`src/rtl/alu_arbiter_pkg.sv`:
```
// Shared opcode codes, FSM encoding and opcode legality check for the
// two-requester ALU front end.
package alu_pkg;

  localparam logic [3:0] OP_ADD = 4'b0000;
  localparam logic [3:0] OP_SUB = 4'b0010;
  localparam logic [3:0] OP_SLT = 4'b1010;
  localparam logic [3:0] OP_AND = 4'b0100;
  localparam logic [3:0] OP_OR  = 4'b0101;
  localparam logic [3:0] OP_XOR = 4'b0110;
  localparam logic [3:0] OP_NOR = 4'b0111;

  typedef enum logic [1:0] {
    IDLE = 2'd0,
    EXEC = 2'd1,
    RESP = 2'd2
  } state_t;

  function automatic logic is_legal_op(input logic [3:0] op);
    case (op)
      OP_ADD, OP_SUB, OP_SLT, OP_AND, OP_OR, OP_XOR, OP_NOR: return 1'b1;
      default: return 1'b0;
    endcase
  endfunction

endpackage

```
`src/rtl/alu_arbiter_if.sv`:
```
// One requester's request/response channel pair into the shared ALU front end.
// master = requester side, slave = arbiter side.
interface alu_req_if #(
  parameter int WIDTH = 32
);
  logic             req_valid;
  logic             req_ready;
  logic [WIDTH-1:0] req_a;
  logic [WIDTH-1:0] req_b;
  logic [3:0]       req_op;
  logic             rsp_valid;
  logic             rsp_ready;
  logic [WIDTH-1:0] rsp_result;
  logic             rsp_zero;
  logic             rsp_err;

  modport master (
    output req_valid, req_a, req_b, req_op, rsp_ready,
    input  req_ready, rsp_valid, rsp_result, rsp_zero, rsp_err
  );

  modport slave (
    input  req_valid, req_a, req_b, req_op, rsp_ready,
    output req_ready, rsp_valid, rsp_result, rsp_zero, rsp_err
  );
endinterface

```
`src/rtl/alu_arbiter_rr_arb2.sv`:
```
// Two-way round-robin grant: on a tie the requester that did not win last time
// is picked. Purely combinational; the last-grant bit lives in the parent.
module rr_arb2 (
  input  logic       i_valid0,
  input  logic       i_valid1,
  input  logic       i_last_grant,
  output logic [1:0] o_grant
);

  always_comb begin
    o_grant = 2'b00;
    if (i_valid0 && i_valid1) begin
      o_grant = i_last_grant ? 2'b01 : 2'b10;
    end else if (i_valid0) begin
      o_grant = 2'b01;
    end else if (i_valid1) begin
      o_grant = 2'b10;
    end
  end

endmodule

```
`src/rtl/alu_arbiter.sv`:
```
// Shares one ALU between two valid/ready requesters: round-robin accept,
// hold operands for ALU_LAT cycles, then return result/zero/err to the winner.
module alu_arbiter
  import alu_pkg::*;
#(
  parameter int WIDTH   = 32,
  parameter int ALU_LAT = 1
) (
  input  logic             clk,
  input  logic             reset,
  alu_req_if.slave         req0,
  alu_req_if.slave         req1,
  output logic [WIDTH-1:0] alu_a,
  output logic [WIDTH-1:0] alu_b,
  output logic [3:0]       alu_op,
  input  logic [WIDTH-1:0] alu_result,
  input  logic             alu_zero
);

  localparam logic [2:0] LAT = 3'(ALU_LAT);

  state_t           r_state;
  state_t           w_state_nxt;
  logic [2:0]       r_cnt;
  logic             r_last_grant;
  logic             r_owner;
  logic [WIDTH-1:0] r_a;
  logic [WIDTH-1:0] r_b;
  logic [3:0]       r_op;
  logic [WIDTH-1:0] r_res;
  logic             r_zero;
  logic             r_err;

  logic [1:0]       w_grant;
  logic             w_accept;
  logic             w_sel;
  logic             w_legal;
  logic             w_rsp_ready;
  logic [WIDTH-1:0] w_req_a;
  logic [WIDTH-1:0] w_req_b;
  logic [3:0]       w_req_op;

  rr_arb2 u_arb (
    .i_valid0     (req0.req_valid),
    .i_valid1     (req1.req_valid),
    .i_last_grant (r_last_grant),
    .o_grant      (w_grant)
  );

  assign w_accept    = (r_state == IDLE) && (w_grant != 2'b00);
  assign w_sel       = w_grant[1];
  assign w_req_a     = w_sel ? req1.req_a  : req0.req_a;
  assign w_req_b     = w_sel ? req1.req_b  : req0.req_b;
  assign w_req_op    = w_sel ? req1.req_op : req0.req_op;
  assign w_legal     = is_legal_op(w_req_op);
  assign w_rsp_ready = r_owner ? req1.rsp_ready : req0.rsp_ready;

  assign alu_a  = r_a;
  assign alu_b  = r_b;
  assign alu_op = r_op;

  always_ff @(posedge clk) begin
    if (reset) begin
      r_state <= IDLE;
    end else begin
      r_state <= w_state_nxt;
    end
  end

  always_comb begin
    w_state_nxt = r_state;
    case (r_state)
      IDLE:    if (w_accept) w_state_nxt = w_legal ? EXEC : RESP;
      EXEC:    if (r_cnt == 3'd1) w_state_nxt = RESP;
      RESP:    if (w_rsp_ready) w_state_nxt = IDLE;
      default: w_state_nxt = IDLE;
    endcase
  end

  // Response fields are forced to zero for the non-owner and outside RESP.
  always_comb begin
    req0.req_ready  = 1'b0;
    req1.req_ready  = 1'b0;
    req0.rsp_valid  = 1'b0;
    req1.rsp_valid  = 1'b0;
    req0.rsp_result = '0;
    req1.rsp_result = '0;
    req0.rsp_zero   = 1'b0;
    req1.rsp_zero   = 1'b0;
    req0.rsp_err    = 1'b0;
    req1.rsp_err    = 1'b0;
    if (r_state == IDLE) begin
      req0.req_ready = w_grant[0];
      req1.req_ready = w_grant[1];
    end
    if (r_state == RESP) begin
      if (r_owner) begin
        req1.rsp_valid  = 1'b1;
        req1.rsp_result = r_res;
        req1.rsp_zero   = r_zero;
        req1.rsp_err    = r_err;
      end else begin
        req0.rsp_valid  = 1'b1;
        req0.rsp_result = r_res;
        req0.rsp_zero   = r_zero;
        req0.rsp_err    = r_err;
      end
    end
  end

  // Illegal ops skip the ALU entirely, so its inputs keep their previous value.
  always_ff @(posedge clk) begin
    if (reset) begin
      r_cnt        <= 3'd0;
      r_last_grant <= 1'b1;
      r_owner      <= 1'b0;
      r_a          <= '0;
      r_b          <= '0;
      r_op         <= 4'b0000;
      r_res        <= '0;
      r_zero       <= 1'b0;
      r_err        <= 1'b0;
    end else begin
      case (r_state)
        IDLE: begin
          if (w_accept) begin
            r_owner      <= w_sel;
            r_last_grant <= w_sel;
            if (w_legal) begin
              r_a   <= w_req_a;
              r_b   <= w_req_b;
              r_op  <= w_req_op;
              r_cnt <= LAT;
            end else begin
              r_res  <= '0;
              r_zero <= 1'b0;
              r_err  <= 1'b1;
            end
          end
        end
        EXEC: begin
          r_cnt <= r_cnt - 3'd1;
          if (r_cnt == 3'd1) begin
            r_res  <= alu_result;
            r_zero <= alu_zero;
            r_err  <= 1'b0;
          end
        end
        default: ;
      endcase
    end
  end

endmodule
```
`src/flat_wrapper.sv`:
```
// flat-port wrapper written by rule: the top's interface ports become plain ports
module alu_arbiter_flat import alu_pkg::*;
#(
  parameter int WIDTH   = 32,
  parameter int ALU_LAT = 1
)
  (clk, reset, alu_a, alu_b, alu_op, alu_result, alu_zero, req0_req_valid, req0_req_a, req0_req_b, req0_req_op, req0_rsp_ready, req0_req_ready, req0_rsp_valid, req0_rsp_result, req0_rsp_zero, req0_rsp_err, req1_req_valid, req1_req_a, req1_req_b, req1_req_op, req1_rsp_ready, req1_req_ready, req1_rsp_valid, req1_rsp_result, req1_rsp_zero, req1_rsp_err);
  alu_req_if #(.WIDTH(WIDTH)) req0_i ();
  alu_req_if #(.WIDTH(WIDTH)) req1_i ();
  input  logic clk;
  input  logic reset;
  output logic [WIDTH-1:0] alu_a;
  output logic [WIDTH-1:0] alu_b;
  output logic [3:0] alu_op;
  input  logic [WIDTH-1:0] alu_result;
  input  logic alu_zero;
  input wire logic [$bits(req0_i.req_valid)-1:0] req0_req_valid;
  input wire logic [$bits(req0_i.req_a)-1:0] req0_req_a;
  input wire logic [$bits(req0_i.req_b)-1:0] req0_req_b;
  input wire logic [$bits(req0_i.req_op)-1:0] req0_req_op;
  input wire logic [$bits(req0_i.rsp_ready)-1:0] req0_rsp_ready;
  output wire logic [$bits(req0_i.req_ready)-1:0] req0_req_ready;
  output wire logic [$bits(req0_i.rsp_valid)-1:0] req0_rsp_valid;
  output wire logic [$bits(req0_i.rsp_result)-1:0] req0_rsp_result;
  output wire logic [$bits(req0_i.rsp_zero)-1:0] req0_rsp_zero;
  output wire logic [$bits(req0_i.rsp_err)-1:0] req0_rsp_err;
  input wire logic [$bits(req1_i.req_valid)-1:0] req1_req_valid;
  input wire logic [$bits(req1_i.req_a)-1:0] req1_req_a;
  input wire logic [$bits(req1_i.req_b)-1:0] req1_req_b;
  input wire logic [$bits(req1_i.req_op)-1:0] req1_req_op;
  input wire logic [$bits(req1_i.rsp_ready)-1:0] req1_rsp_ready;
  output wire logic [$bits(req1_i.req_ready)-1:0] req1_req_ready;
  output wire logic [$bits(req1_i.rsp_valid)-1:0] req1_rsp_valid;
  output wire logic [$bits(req1_i.rsp_result)-1:0] req1_rsp_result;
  output wire logic [$bits(req1_i.rsp_zero)-1:0] req1_rsp_zero;
  output wire logic [$bits(req1_i.rsp_err)-1:0] req1_rsp_err;
  assign req0_i.req_valid = req0_req_valid;
  assign req0_i.req_a = req0_req_a;
  assign req0_i.req_b = req0_req_b;
  assign req0_i.req_op = req0_req_op;
  assign req0_i.rsp_ready = req0_rsp_ready;
  assign req0_req_ready = req0_i.req_ready;
  assign req0_rsp_valid = req0_i.rsp_valid;
  assign req0_rsp_result = req0_i.rsp_result;
  assign req0_rsp_zero = req0_i.rsp_zero;
  assign req0_rsp_err = req0_i.rsp_err;
  assign req1_i.req_valid = req1_req_valid;
  assign req1_i.req_a = req1_req_a;
  assign req1_i.req_b = req1_req_b;
  assign req1_i.req_op = req1_req_op;
  assign req1_i.rsp_ready = req1_rsp_ready;
  assign req1_req_ready = req1_i.req_ready;
  assign req1_rsp_valid = req1_i.rsp_valid;
  assign req1_rsp_result = req1_i.rsp_result;
  assign req1_rsp_zero = req1_i.rsp_zero;
  assign req1_rsp_err = req1_i.rsp_err;
  alu_arbiter #(.WIDTH(WIDTH), .ALU_LAT(ALU_LAT)) u_core (.clk(clk), .reset(reset), .req0(req0_i), .req1(req1_i), .alu_a(alu_a), .alu_b(alu_b), .alu_op(alu_op), .alu_result(alu_result), .alu_zero(alu_zero));
endmodule
```
`config.mk`:
```
export PLATFORM = asap7
export DESIGN_NAME = alu_arbiter_flat
export DESIGN_NICKNAME = d
export VERILOG_FILES = /design/src/rtl/alu_arbiter_pkg.sv /design/src/rtl/alu_arbiter_if.sv /design/src/rtl/alu_arbiter_rr_arb2.sv /design/src/rtl/alu_arbiter.sv /design/src/flat_wrapper.sv
export SDC_FILE = /design/constraint.sdc
export NUM_CORES = 1
export LEC_CHECK = 0
export BUFFER_PORTS_ARGS = -buffer_cell BUFx2_ASAP7_75t_R
export CELL_PAD_IN_SITES_DETAIL_PLACEMENT = 1
export CELL_PAD_IN_SITES_GLOBAL_PLACEMENT = 1
export CORE_MARGIN = 1
export CORE_UTILIZATION = 33
export CORNER = BC
export CTS_CLUSTER_SIZE = 20
export DETAILED_ROUTE_END_ITERATION = 16
export PLACE_DENSITY = 0.91
export SLEW_MARGIN = 20
export SYNTH_ARGS = -nofsm -noshare
export SYNTH_HDL_FRONTEND = slang
export SYNTH_SLANG_ARGS = --single-unit
```
`constraint.sdc`:
```
# times in ps, capacitances in fF
create_clock -name clk -period 210 [get_ports clk]
set_clock_uncertainty 15 [all_clocks]
set_input_delay 21 -clock clk [delete_from_list [all_inputs] [get_ports clk]]
set_output_delay 21 -clock clk [all_outputs]
set_load 2 [all_outputs]
```
==> results.sh, run 1 <==
export IMPL_status="finished with violations"
export IMPL_violations="negative setup slack"
export IMPL_final_common_cell="BUFx2"
export IMPL_synthCells=748
export IMPL_final_util=0.502
export IMPL_synth_xor_xnor_area_share=0
export IMPL_power_density_nw_per_um2=19600
export IMPL_cp_required_ps=174
export IMPL_htreeDepth=3
export IMPL_drv_cap=0
export IMPL_clock_latency_ps=50
export IMPL_grt_pass1_wl_microns=4440
export IMPL_crit_type="register to output port"
export IMPL_coreArea_sq_um=264
export IMPL_grt_max_degree=54
export IMPL_yosys_area_share_adder=0
export IMPL_netlist_area_sq_um=88.3
export IMPL_cts_clk_slew_worst_paths_ps=27
export IMPL_place_inst=1161
export IMPL_clkSinkCount=109
export IMPL_initial_core_util=0.334
export IMPL_io_pins=315
export IMPL_fmax_mhz=4190
export IMPL_multiInputGateArea_sq_um=48.7
export IMPL_clockRootBuffer="BUFx4"
export IMPL_timing_final_ws_setup_ps=-28.6
export IMPL_ys_warn_count=1
export IMPL_gp_congestion=0.548
export IMPL_wl_per_cell_microns=2.45
export IMPL_cp_arrival_ps=203
export IMPL_vias_per_cell=6.69
export IMPL_yosysSeqAreaShare=0.360
export IMPL_path_max_fanout=7
export IMPL_grt_pass1_vias=8427
export IMPL_num_rows=60
export IMPL_hold_class="primary input to register"
export IMPL_reg2regPathDepth=8
export IMPL_placed_cell_area_sq_um=114
export IMPL_synth_largest_area_cell="DFFHQNx1"
export IMPL_dieWidth_microns=18.4
export IMPL_die_h_microns=18.4
export IMPL_grt_overflow=0
export IMPL_synth_comb_area_leader="compound AO/OA/AOI/OAI gates"
export IMPL_slew_viol_final=0
export IMPL_dp_final_hpwl_microns=2100
export IMPL_timing_final_crit_share=1.14
export IMPL_nFillCells=1920
export IMPL_rsz0062_at_grt="yes"
export IMPL_end_kind="output port"
export IMPL_dr_pass1_iters=4
export IMPL_total_power_mw=2.60
export IMPL_avgSynthCellArea_sq_um=0.118
export IMPL_crit_slowest_cell="DFFHQNx2"
export IMPL_cts_buffers=9
export IMPL_syn_nets=923
export IMPL_wl_m3_microns=1600
export IMPL_max_clock_path_buffers=2
export IMPL_hold_depth=4
export IMPL_nets=1356
export IMPL_syn_to_final_growth_pct=50.1
export IMPL_register_area_sq_um=31.8
export IMPL_dieArea_sq_um=337
export IMPL_wl_microns=3200
export IMPL_finalCriticalPeriod_ps=239
export IMPL_worstMarginPinSlew_ps=80.4
export IMPL_wl_m2_microns=1080
export IMPL_track_usage=0.102
export IMPL_tritoncts="built"
export IMPL_synth_compound_area_frac=0.272
export IMPL_yosys_area_share_simple=0.255
export IMPL_setup_viol_count_final=169
export IMPL_slew_headroom=0.749
export IMPL_antenna_cells=0
export IMPL_final_cell_mix="329 x BUFx2, 108 x DFFHQNx1, 107 x BUFx3"
export IMPL_critPathLaunchType="register"
export IMPL_vias=8741
export IMPL_drc_errors=0
export IMPL_placement_io_buffers=314
export IMPL_first_iter_violations=116
export IMPL_ant_nets=0
export IMPL_synthTopCellsByArea="DFFHQNx1 36%, OA211x2 9.5%, AO21x1 7.4%"
export IMPL_p_leak_nw=90.2
export IMPL_irDropWorstVdd_uv=5370
export IMPL_synthDistinctLibCells=20
export IMPL_synth_ff_latch_count=109
export IMPL_fin_cells=1306
export IMPL_crit_path_max_incr_delay_ps=48
export IMPL_final_cell_area_sq_um=133
export IMPL_hold_viol_final=0
export IMPL_m4_length_microns=378
export IMPL_path_cells="INVx3, OR3x2, BUFx4f, NOR2x1, BUFx3"
export IMPL_synth_top_area_frac=0.360
export IMPL_final_layout_size_suffix_gt1_frac=0.621
## through the flow
stage / TNS (ps) / setup WS (ps) / hold slack [ps]
after floorplan: -1204 / -15.1 / 1.81
after global placement: -148 / -4.00 / 22.5
after detailed placement: -383 / -7.97 / 22.7
after CTS: -1397 / -22.9 / 0.0209
after global routing: -3580 / -35.3 / 0.409
final: -2556 / -28.6 / 2.07
## worst max-delay path: cells and delay by family, from the launching register on
kind / cells / cell delay, ps
flip-flops: 1 / 48
AND/OR/NAND/NOR: 2 / 51
buffers and inverters: 3 / 51
## sequential cells by signal (all words and copies together) (netlist names)
name                 cells
u_core.alu_b            32
u_core.r_err             1
u_core.r_owner           1
u_core.r_state           2
u_core.r_zero            1
u_core.r_last_grant      1
u_core.r_res            32
u_core.r_cnt             3
u_core.alu_op            4
u_core.alu_a            32
## timing repair
| action | CTS | global route |
|---|---|---|
| hold endpoints to repair | 37 | 13 |
| gates resized for setup | 117 | 97 |
| hold buffers | 70 | 13 |
| endpoints found under the setup margin | 116 | 171 |
| gates cloned | 4 | 20 |
| pin swaps | 3 | 22 |
| setup buffers | 9 | 16 |
## power by group
part           switching, mW  total, mW  leakage [nW]  internal, mW
Combinational          0.565       1.18          71.1         0.617
Clock                  0.280      0.447          1.32         0.167
Sequential            0.0408      0.973          17.8         0.932
## path summary, 6_finish.rpt
kind	start	to	slack, ps
setup / recovery	u_core.r_state[0]	req1_rsp_result[4]	-29
hold / removal	req0_req_b[16]	u_core.alu_b[16]	2
setup reg to reg	u_core.r_last_grant	u_core.r_res[5]	-14
hold reg to reg	u_core.r_cnt[0]	u_core.r_cnt[0]	36
## kinds of logic (layout without fill, tap and decap cells)
group	after synthesis	after routing
AO/OA/AOI/OAI	228	230
buffers and inverters	154	590
AND/OR/NAND/NOR	257	257
flip-flops	109	109
## synth_stat cells
cell type / instances
DFFHQNx1: 109
INVx1: 77
AO21x1: 75
OR3x1: 73
NOR2x1: 72
OA211x2: 72
AND2x2: 71
BUFx2: 58
OA21x2: 39
AOI21x1: 36
AND3x1: 34
BUFx6f: 11
NAND2x1: 7
BUFx3: 3
INVx2: 3
AO221x1: 2
AOI211x1: 2
OAI21x1: 2
BUFx12f: 1
BUFx4f: 1
## area by class of cell
class / instances / area share
clock buffers: 12 / 0.0101
clock inverters: 4 / 0.00275
inverters: 80 / 0.0274
multi-input cells: 487 / 0.368
flip-flops and latches: 109 / 0.240
well taps: 120 / 0.0264
repair buffers: 494 / 0.326
## layer usage
metal | vias up | GRT usage | share of wire
M7 | - | 0 | 0
M6 | 0 | 0 | 0
M5 | 0 | 0.0325 | 0.043
M4 | 148 | 0.0565 | 0.12
M3 | 603 | 0.213 | 0.50
M2 | 4613 | 0.195 | 0.34
M1 | 3377 | - | -
Power figures use the tool's default switching activity.
==> run 2, diff against run 1 <==
Settings changed: BUFFER_PORTS_ARGS -buffer_cell BUFx2_ASAP7_75t_R to default, CORE_UTILIZATION 33 to 43, DONT_BUFFER_PORTS from default to 1, PLACE_DENSITY 0.91 to 0.88.
Clock period 210 ps to 288 ps, I/O delays scaled along.
==> run 2 against run 1 <==
Compared with the run above:
- the flow now finishes without violations
- combinational power decreased by 53%
- first-iteration DRC count up 60%
- via count shrank 16%
- setup slack gained 46 ps
- hold slack gained 0.40 ps
- largest power group is now sequential cells
- highest routed layer unchanged
==> results.sh, run 2 (synthesis gave the netlist of run 1 again) <==
export IMPL_grt_pass1_vias=7392
export IMPL_drv_cap=0
export IMPL_total_power_mw=1.60
export IMPL_cts_clk_slew_worst_paths_ps=24
export IMPL_wl_microns=2630
export IMPL_die_h_microns=16.3
export IMPL_clkSinkCount=109
export IMPL_coreArea_sq_um=200
export IMPL_cts_setup_buffers=0
export IMPL_track_usage=0.116
export IMPL_critPathLaunchType="register"
export IMPL_htreeDepth=3
export IMPL_rsz0062_at_grt="no"
export IMPL_drc_errors=0
export IMPL_io_pins=315
export IMPL_setup_viol_count_final=0
export IMPL_num_rows=52
export IMPL_tritoncts="built"
export IMPL_finalSetupTns_ps=0
export IMPL_syn_to_final_growth_pct=14.2
export IMPL_cp_arrival_ps=227
export IMPL_power_density_nw_per_um2=15900
export IMPL_crit_type="register to output port"
export IMPL_status="complete, no violations"
export IMPL_end_kind="output port"
export IMPL_first_iter_violations=186
export IMPL_initial_core_util=0.441
export IMPL_antenna_cells=0
export IMPL_final_layout_size_suffix_gt1_frac=0.445
export IMPL_placement_io_buffers=0
export IMPL_slew_viol_final=0
export IMPL_grt_pass1_wl_microns=3960
export IMPL_dieArea_sq_um=267
export IMPL_hold_viol_final=0
export IMPL_clock_latency_ps=50
export IMPL_dr_pass1_iters=4
export IMPL_gp_congestion=0.554
export IMPL_hold_start="req0_req_a[12]"
export IMPL_clockRootBuffer="BUFx4"
export IMPL_crit_slowest_cell="DFFHQNx2"
export IMPL_nets=1046
export IMPL_path_cells="INVx1, OR3x1, BUFx4, NOR2x1"
export IMPL_ant_nets=0
export IMPL_dieWidth_microns=16.3
export IMPL_wl_per_cell_microns=2.68
export IMPL_timing_rr_start="u_core.r_last_grant"
export IMPL_finalCriticalPeriod_ps=271
export IMPL_vias_per_cell=7.53
export IMPL_timing_final_crit_share=0.940
export IMPL_nFillCells=1404
export IMPL_p_leak_nw=62.0
export IMPL_final_util=0.504
export IMPL_crit_path_max_incr_delay_ps=55
export IMPL_max_clock_path_buffers=2
export IMPL_cp_required_ps=244
export IMPL_grt_overflow=0
export IMPL_grt_max_degree=70
export IMPL_hold_class="primary input to register"
export IMPL_worstMarginPinSlew_ps=146
export IMPL_fmax_mhz=3690
export IMPL_cts_buffers=9
export IMPL_slew_headroom=0.545
export IMPL_final_common_cell="BUFx2"
export IMPL_dp_final_hpwl_microns=1710
export IMPL_final_cell_mix="171 x BUFx2, 108 x DFFHQNx1, 76 x INVx1"
export IMPL_startpoint="u_core.r_state[0]"
export IMPL_vias=7375
export IMPL_irDropWorstVdd_uv=3300
export IMPL_path_max_fanout=35
-- run 2: changes by cell type in the layout (fill, tap and decap cells not counted), moves of 12 or more --
| cell | change |
|---|---|
| BUFx12f | -12 |
| BUFx2 | -158 |
| BUFx3 | -100 |
| BUFx6f | -38 |
| NOR2x1 | +31 |
| NOR2x2 | -31 |
-- run 2: what timing repair did --
action                                 4_1_cts  5_1_grt
resized for setup                            0        3
hold buffers                               163        8
setup endpoints to repair                    0       26
endpoints found under the hold margin       95        8
-- run 2: stage by stage --
stage | cell area (sq um) | hold WS (ps) | setup slack, ps | instances
6_report | 101 | 2.48 | 17.2 | 980
5_1_grt | 101 | 0.118 | 6.86 | 980
4_1_cts | 100 | -4.43 | 8.85 | 972
3_5_place_dp | 86.5 | 12.4 | 39.4 | 793
3_3_place_gp | 86.5 | 12.0 | 42.7 | 793
2_1_floorplan | 88.3 | 9.61 | 59.5 | 748
-- run 2: power by group --
part	switching (mW)	internal [mW]	leakage, nW
logic	0.325	0.234	42.9
registers	0.0338	0.679	17.8
clock network	0.209	0.122	1.41
total	0.568	1.03	62.0
-- run 2: final cells by class --
type | count | area, sq um | area share
multi-input combinational | 485 | 46.5 | 0.461
sequential | 109 | 31.8 | 0.315
timing repair buffer | 186 | 14.2 | 0.140
inverter | 80 | 3.56 | 0.0353
tap | 104 | 3.03 | 0.0301
clock buffer | 11 | 1.27 | 0.0126
clock inverter | 5 | 0.510 | 0.00506
-- run 2: worst max-delay path: cells and delay by family, from the launching register on --
family                 cells  cell delay, ps
flip-flops                 1              55
AND/OR/NAND/NOR            2              49
buffers and inverters      2              61
-- run 2: metal layers --
| layer | track usage | vias up | routed length [microns] |
|---|---|---|---|
| M5 | 0.0471 | 0 | 174 |
| M3 | 0.229 | 632 | 1200 |
| M7 | 0 | - | 0 |
| M2 | 0.228 | 3835 | 860 |
| M4 | 0.0645 | 156 | 397 |
| M1 | - | 2752 | - |
| M6 | 0 | 0 | 0 |
-- run 2: worst paths after layout --
kind                         endpoint  slack (ps)  cells past startpoint
setup reg to reg      u_core.r_res[2]          19                      7
hold / removal       u_core.alu_a[12]           2                      3
setup / recovery  req0_rsp_result[22]          17                      4
hold reg to reg       u_core.r_cnt[0]          28                      1
==> run 3, diff against run 2 <==
Settings changed: CELL_PAD_IN_SITES_DETAIL_PLACEMENT 1 to default, CELL_PAD_IN_SITES_GLOBAL_PLACEMENT 1 to default, PLACE_DENSITY 0.88 to 0.71.
==> run 3 against run 2 <==
Compared with the run above:
- sequential power hardly changed
- power is 0.99% higher
- sequential share of layout area is 0.17 points lower
- utilization is 0.27 points higher
- hold slack worse by 0.13 ps
- combinational power is 1% lower
- critical path depth stayed put
- first-iteration DRC count is 7.5% lower
==> results.sh, run 3 (synthesis gave the netlist of run 1 again) <==
export IMPL_num_rows=52
export IMPL_die_h_microns=16.3
export IMPL_hold_ws_ps=2.35
export IMPL_reg2regPathDepth=6
export IMPL_cp_required_ps=244
export IMPL_rsz0062_at_grt="no"
export IMPL_power_density_nw_per_um2=16000
export IMPL_critPathLaunchType="register"
export IMPL_crit_type="register to output port"
export IMPL_timing_final_ws_setup_ps=11.5
export IMPL_worstMarginPinSlew_ps=146
export IMPL_timing_final_crit_share=0.960
export IMPL_crit_cells=4
export IMPL_wl_per_cell_microns=2.29
export IMPL_grt_pass1_vias=7028
export IMPL_htreeDepth=3
export IMPL_pre_cts_ws_ps=45.1
export IMPL_finalCriticalPeriod_ps=277
export IMPL_path_delay_family="buffers and inverters"
export IMPL_irDropWorstVdd_uv=4490
export IMPL_placed_cell_area_sq_um=86.7
export IMPL_gp_congestion=0.586
export IMPL_wl_m3_microns=979
export IMPL_worstSetupEndpoint="req1_rsp_result[25]"
export IMPL_ant_nets=0
export IMPL_setup_viol_count_final=0
export IMPL_crit_slowest_cell="DFFHQNx2"
export IMPL_first_iter_violations=172
export IMPL_coreArea_sq_um=200
export IMPL_fmax_mhz=3620
export IMPL_wl_m2_microns=747
export IMPL_grt_pass1_wl_microns=3400
export IMPL_dp_final_hpwl_microns=1550
export IMPL_final_cell_area_sq_um=101
export IMPL_nets=1045
export IMPL_final_layout_size_suffix_gt1_frac=0.445
export IMPL_end_kind="output port"
export IMPL_wl_microns=2240
export IMPL_tritoncts="built"
export IMPL_fin_cells=979
export IMPL_track_usage=0.0984
export IMPL_dieWidth_microns=16.3
export IMPL_vias=7325
export IMPL_path_max_fanout=35
export IMPL_finalSetupTns_ps=0
export IMPL_m4_length_microns=372
export IMPL_io_pins=315
export IMPL_clkSinkCount=109
export IMPL_clockRootBuffer="BUFx4"
export IMPL_drv_cap=0
export IMPL_grt_max_degree=70
export IMPL_cts_setup_buffers=0
export IMPL_final_cell_mix="168 x BUFx2, 108 x DFFHQNx1, 76 x INVx1"
export IMPL_hold_class="primary input to register"
export IMPL_max_clock_path_buffers=2
export IMPL_crit_path_max_incr_delay_ps=57
export IMPL_cp_arrival_ps=233
export IMPL_dr_pass1_iters=4
export IMPL_total_power_mw=1.62
export IMPL_place_inst=795
export IMPL_placement_io_buffers=0
export IMPL_initial_core_util=0.441
export IMPL_r2r_slack_ps=34
export IMPL_cts_buffers=9
export IMPL_slew_viol_final=0
export IMPL_path_cells="INVx1, OR3x1, BUFx3, NOR2x1"
export IMPL_dieArea_sq_um=267
export IMPL_clock_latency_ps=51
export IMPL_crit_buf_inv=2
export IMPL_startpoint="u_core.r_state[0]"
export IMPL_final_util=0.506
export IMPL_timing_rr_start="u_core.r_last_grant"
export IMPL_antenna_cells=0
export IMPL_drc_errors=0
export IMPL_hold_viol_final=0
export IMPL_final_common_cell="BUFx2"
export IMPL_syn_to_final_growth_pct=14.8
export IMPL_slew_headroom=0.542
export IMPL_vias_per_cell=7.48
export IMPL_status="complete, no violations"
export IMPL_nFillCells=940
export IMPL_grt_overflow=0
export IMPL_cts_clk_slew_worst_paths_ps=25
export IMPL_r2r_end="u_core.alu_a[25]"
export IMPL_p_leak_nw=62.1
## run 3: cell count changes in the layout (fill, tap and decap cells not counted), sizes merged
cell     previous run  this run
BUF               197       195
INV                85        84
CKINVDC             0         2
## run 3: routing by layer
metal,track usage,part of all wire,vias to the layer above
M4,0.0551,0.17,169
M1,-,-,2750
M6,0,0,0
M5,0.0380,0.064,2
M3,0.186,0.44,669
M7,0,0,-
M2,0.205,0.33,3735
## run 3: how the worst min path moves through the flow
stage | from | end | slack (ps) | depth (start not counted)
4_1_cts | req1_rsp_ready | u_core.r_state[1] | -5 | 4
3_5_place_dp | reset | u_core.r_state[1] | 11 | 1
5_1_grt | req0_req_a[18] | u_core.alu_a[18] | 0.07 | 3
2_1_floorplan | reset | u_core.r_state[1] | 10 | 1
6_report | req0_req_b[27] | u_core.alu_b[27] | 2 | 3
3_3_place_gp | reset | u_core.r_state[1] | 11 | 1
## run 3: layout make-up
cell class | count | area [sq um] | area share
Tap cell | 104 | 3.03 | 0.0299
Timing Repair Buffer | 185 | 14.1 | 0.139
Clock inverter | 6 | 1.04 | 0.0102
Clock buffer | 10 | 1.36 | 0.0134
Inverter | 80 | 3.56 | 0.0351
Sequential cell | 109 | 31.8 | 0.314
Multi-Input combinational cell | 485 | 46.5 | 0.459
## run 3: power breakdown
group	total (mW)	internal, mW	switching, mW	leakage, nW
Combinational	0.552	0.233	0.318	42.7
Clock	0.355	0.140	0.215	1.63
Sequential	0.712	0.680	0.0327	17.8
Total	1.62	1.05	0.566	62.1
## run 3: what timing repair did
item | in CTS | in global routing
hold buffers | 163 | 5
gates resized for setup | 0 | 1
hold endpoints to repair | 100 | 5
setup endpoints to repair | 0 | 12
## run 3: worst reg2reg max path, stage delays in order (launching register included)
cell      delay [ps]
DFFHQNx1          50
OA21x2            23
BUFx3             32
AND2x2            67
AO21x1            17
OR3x1             22
OA211x2           27
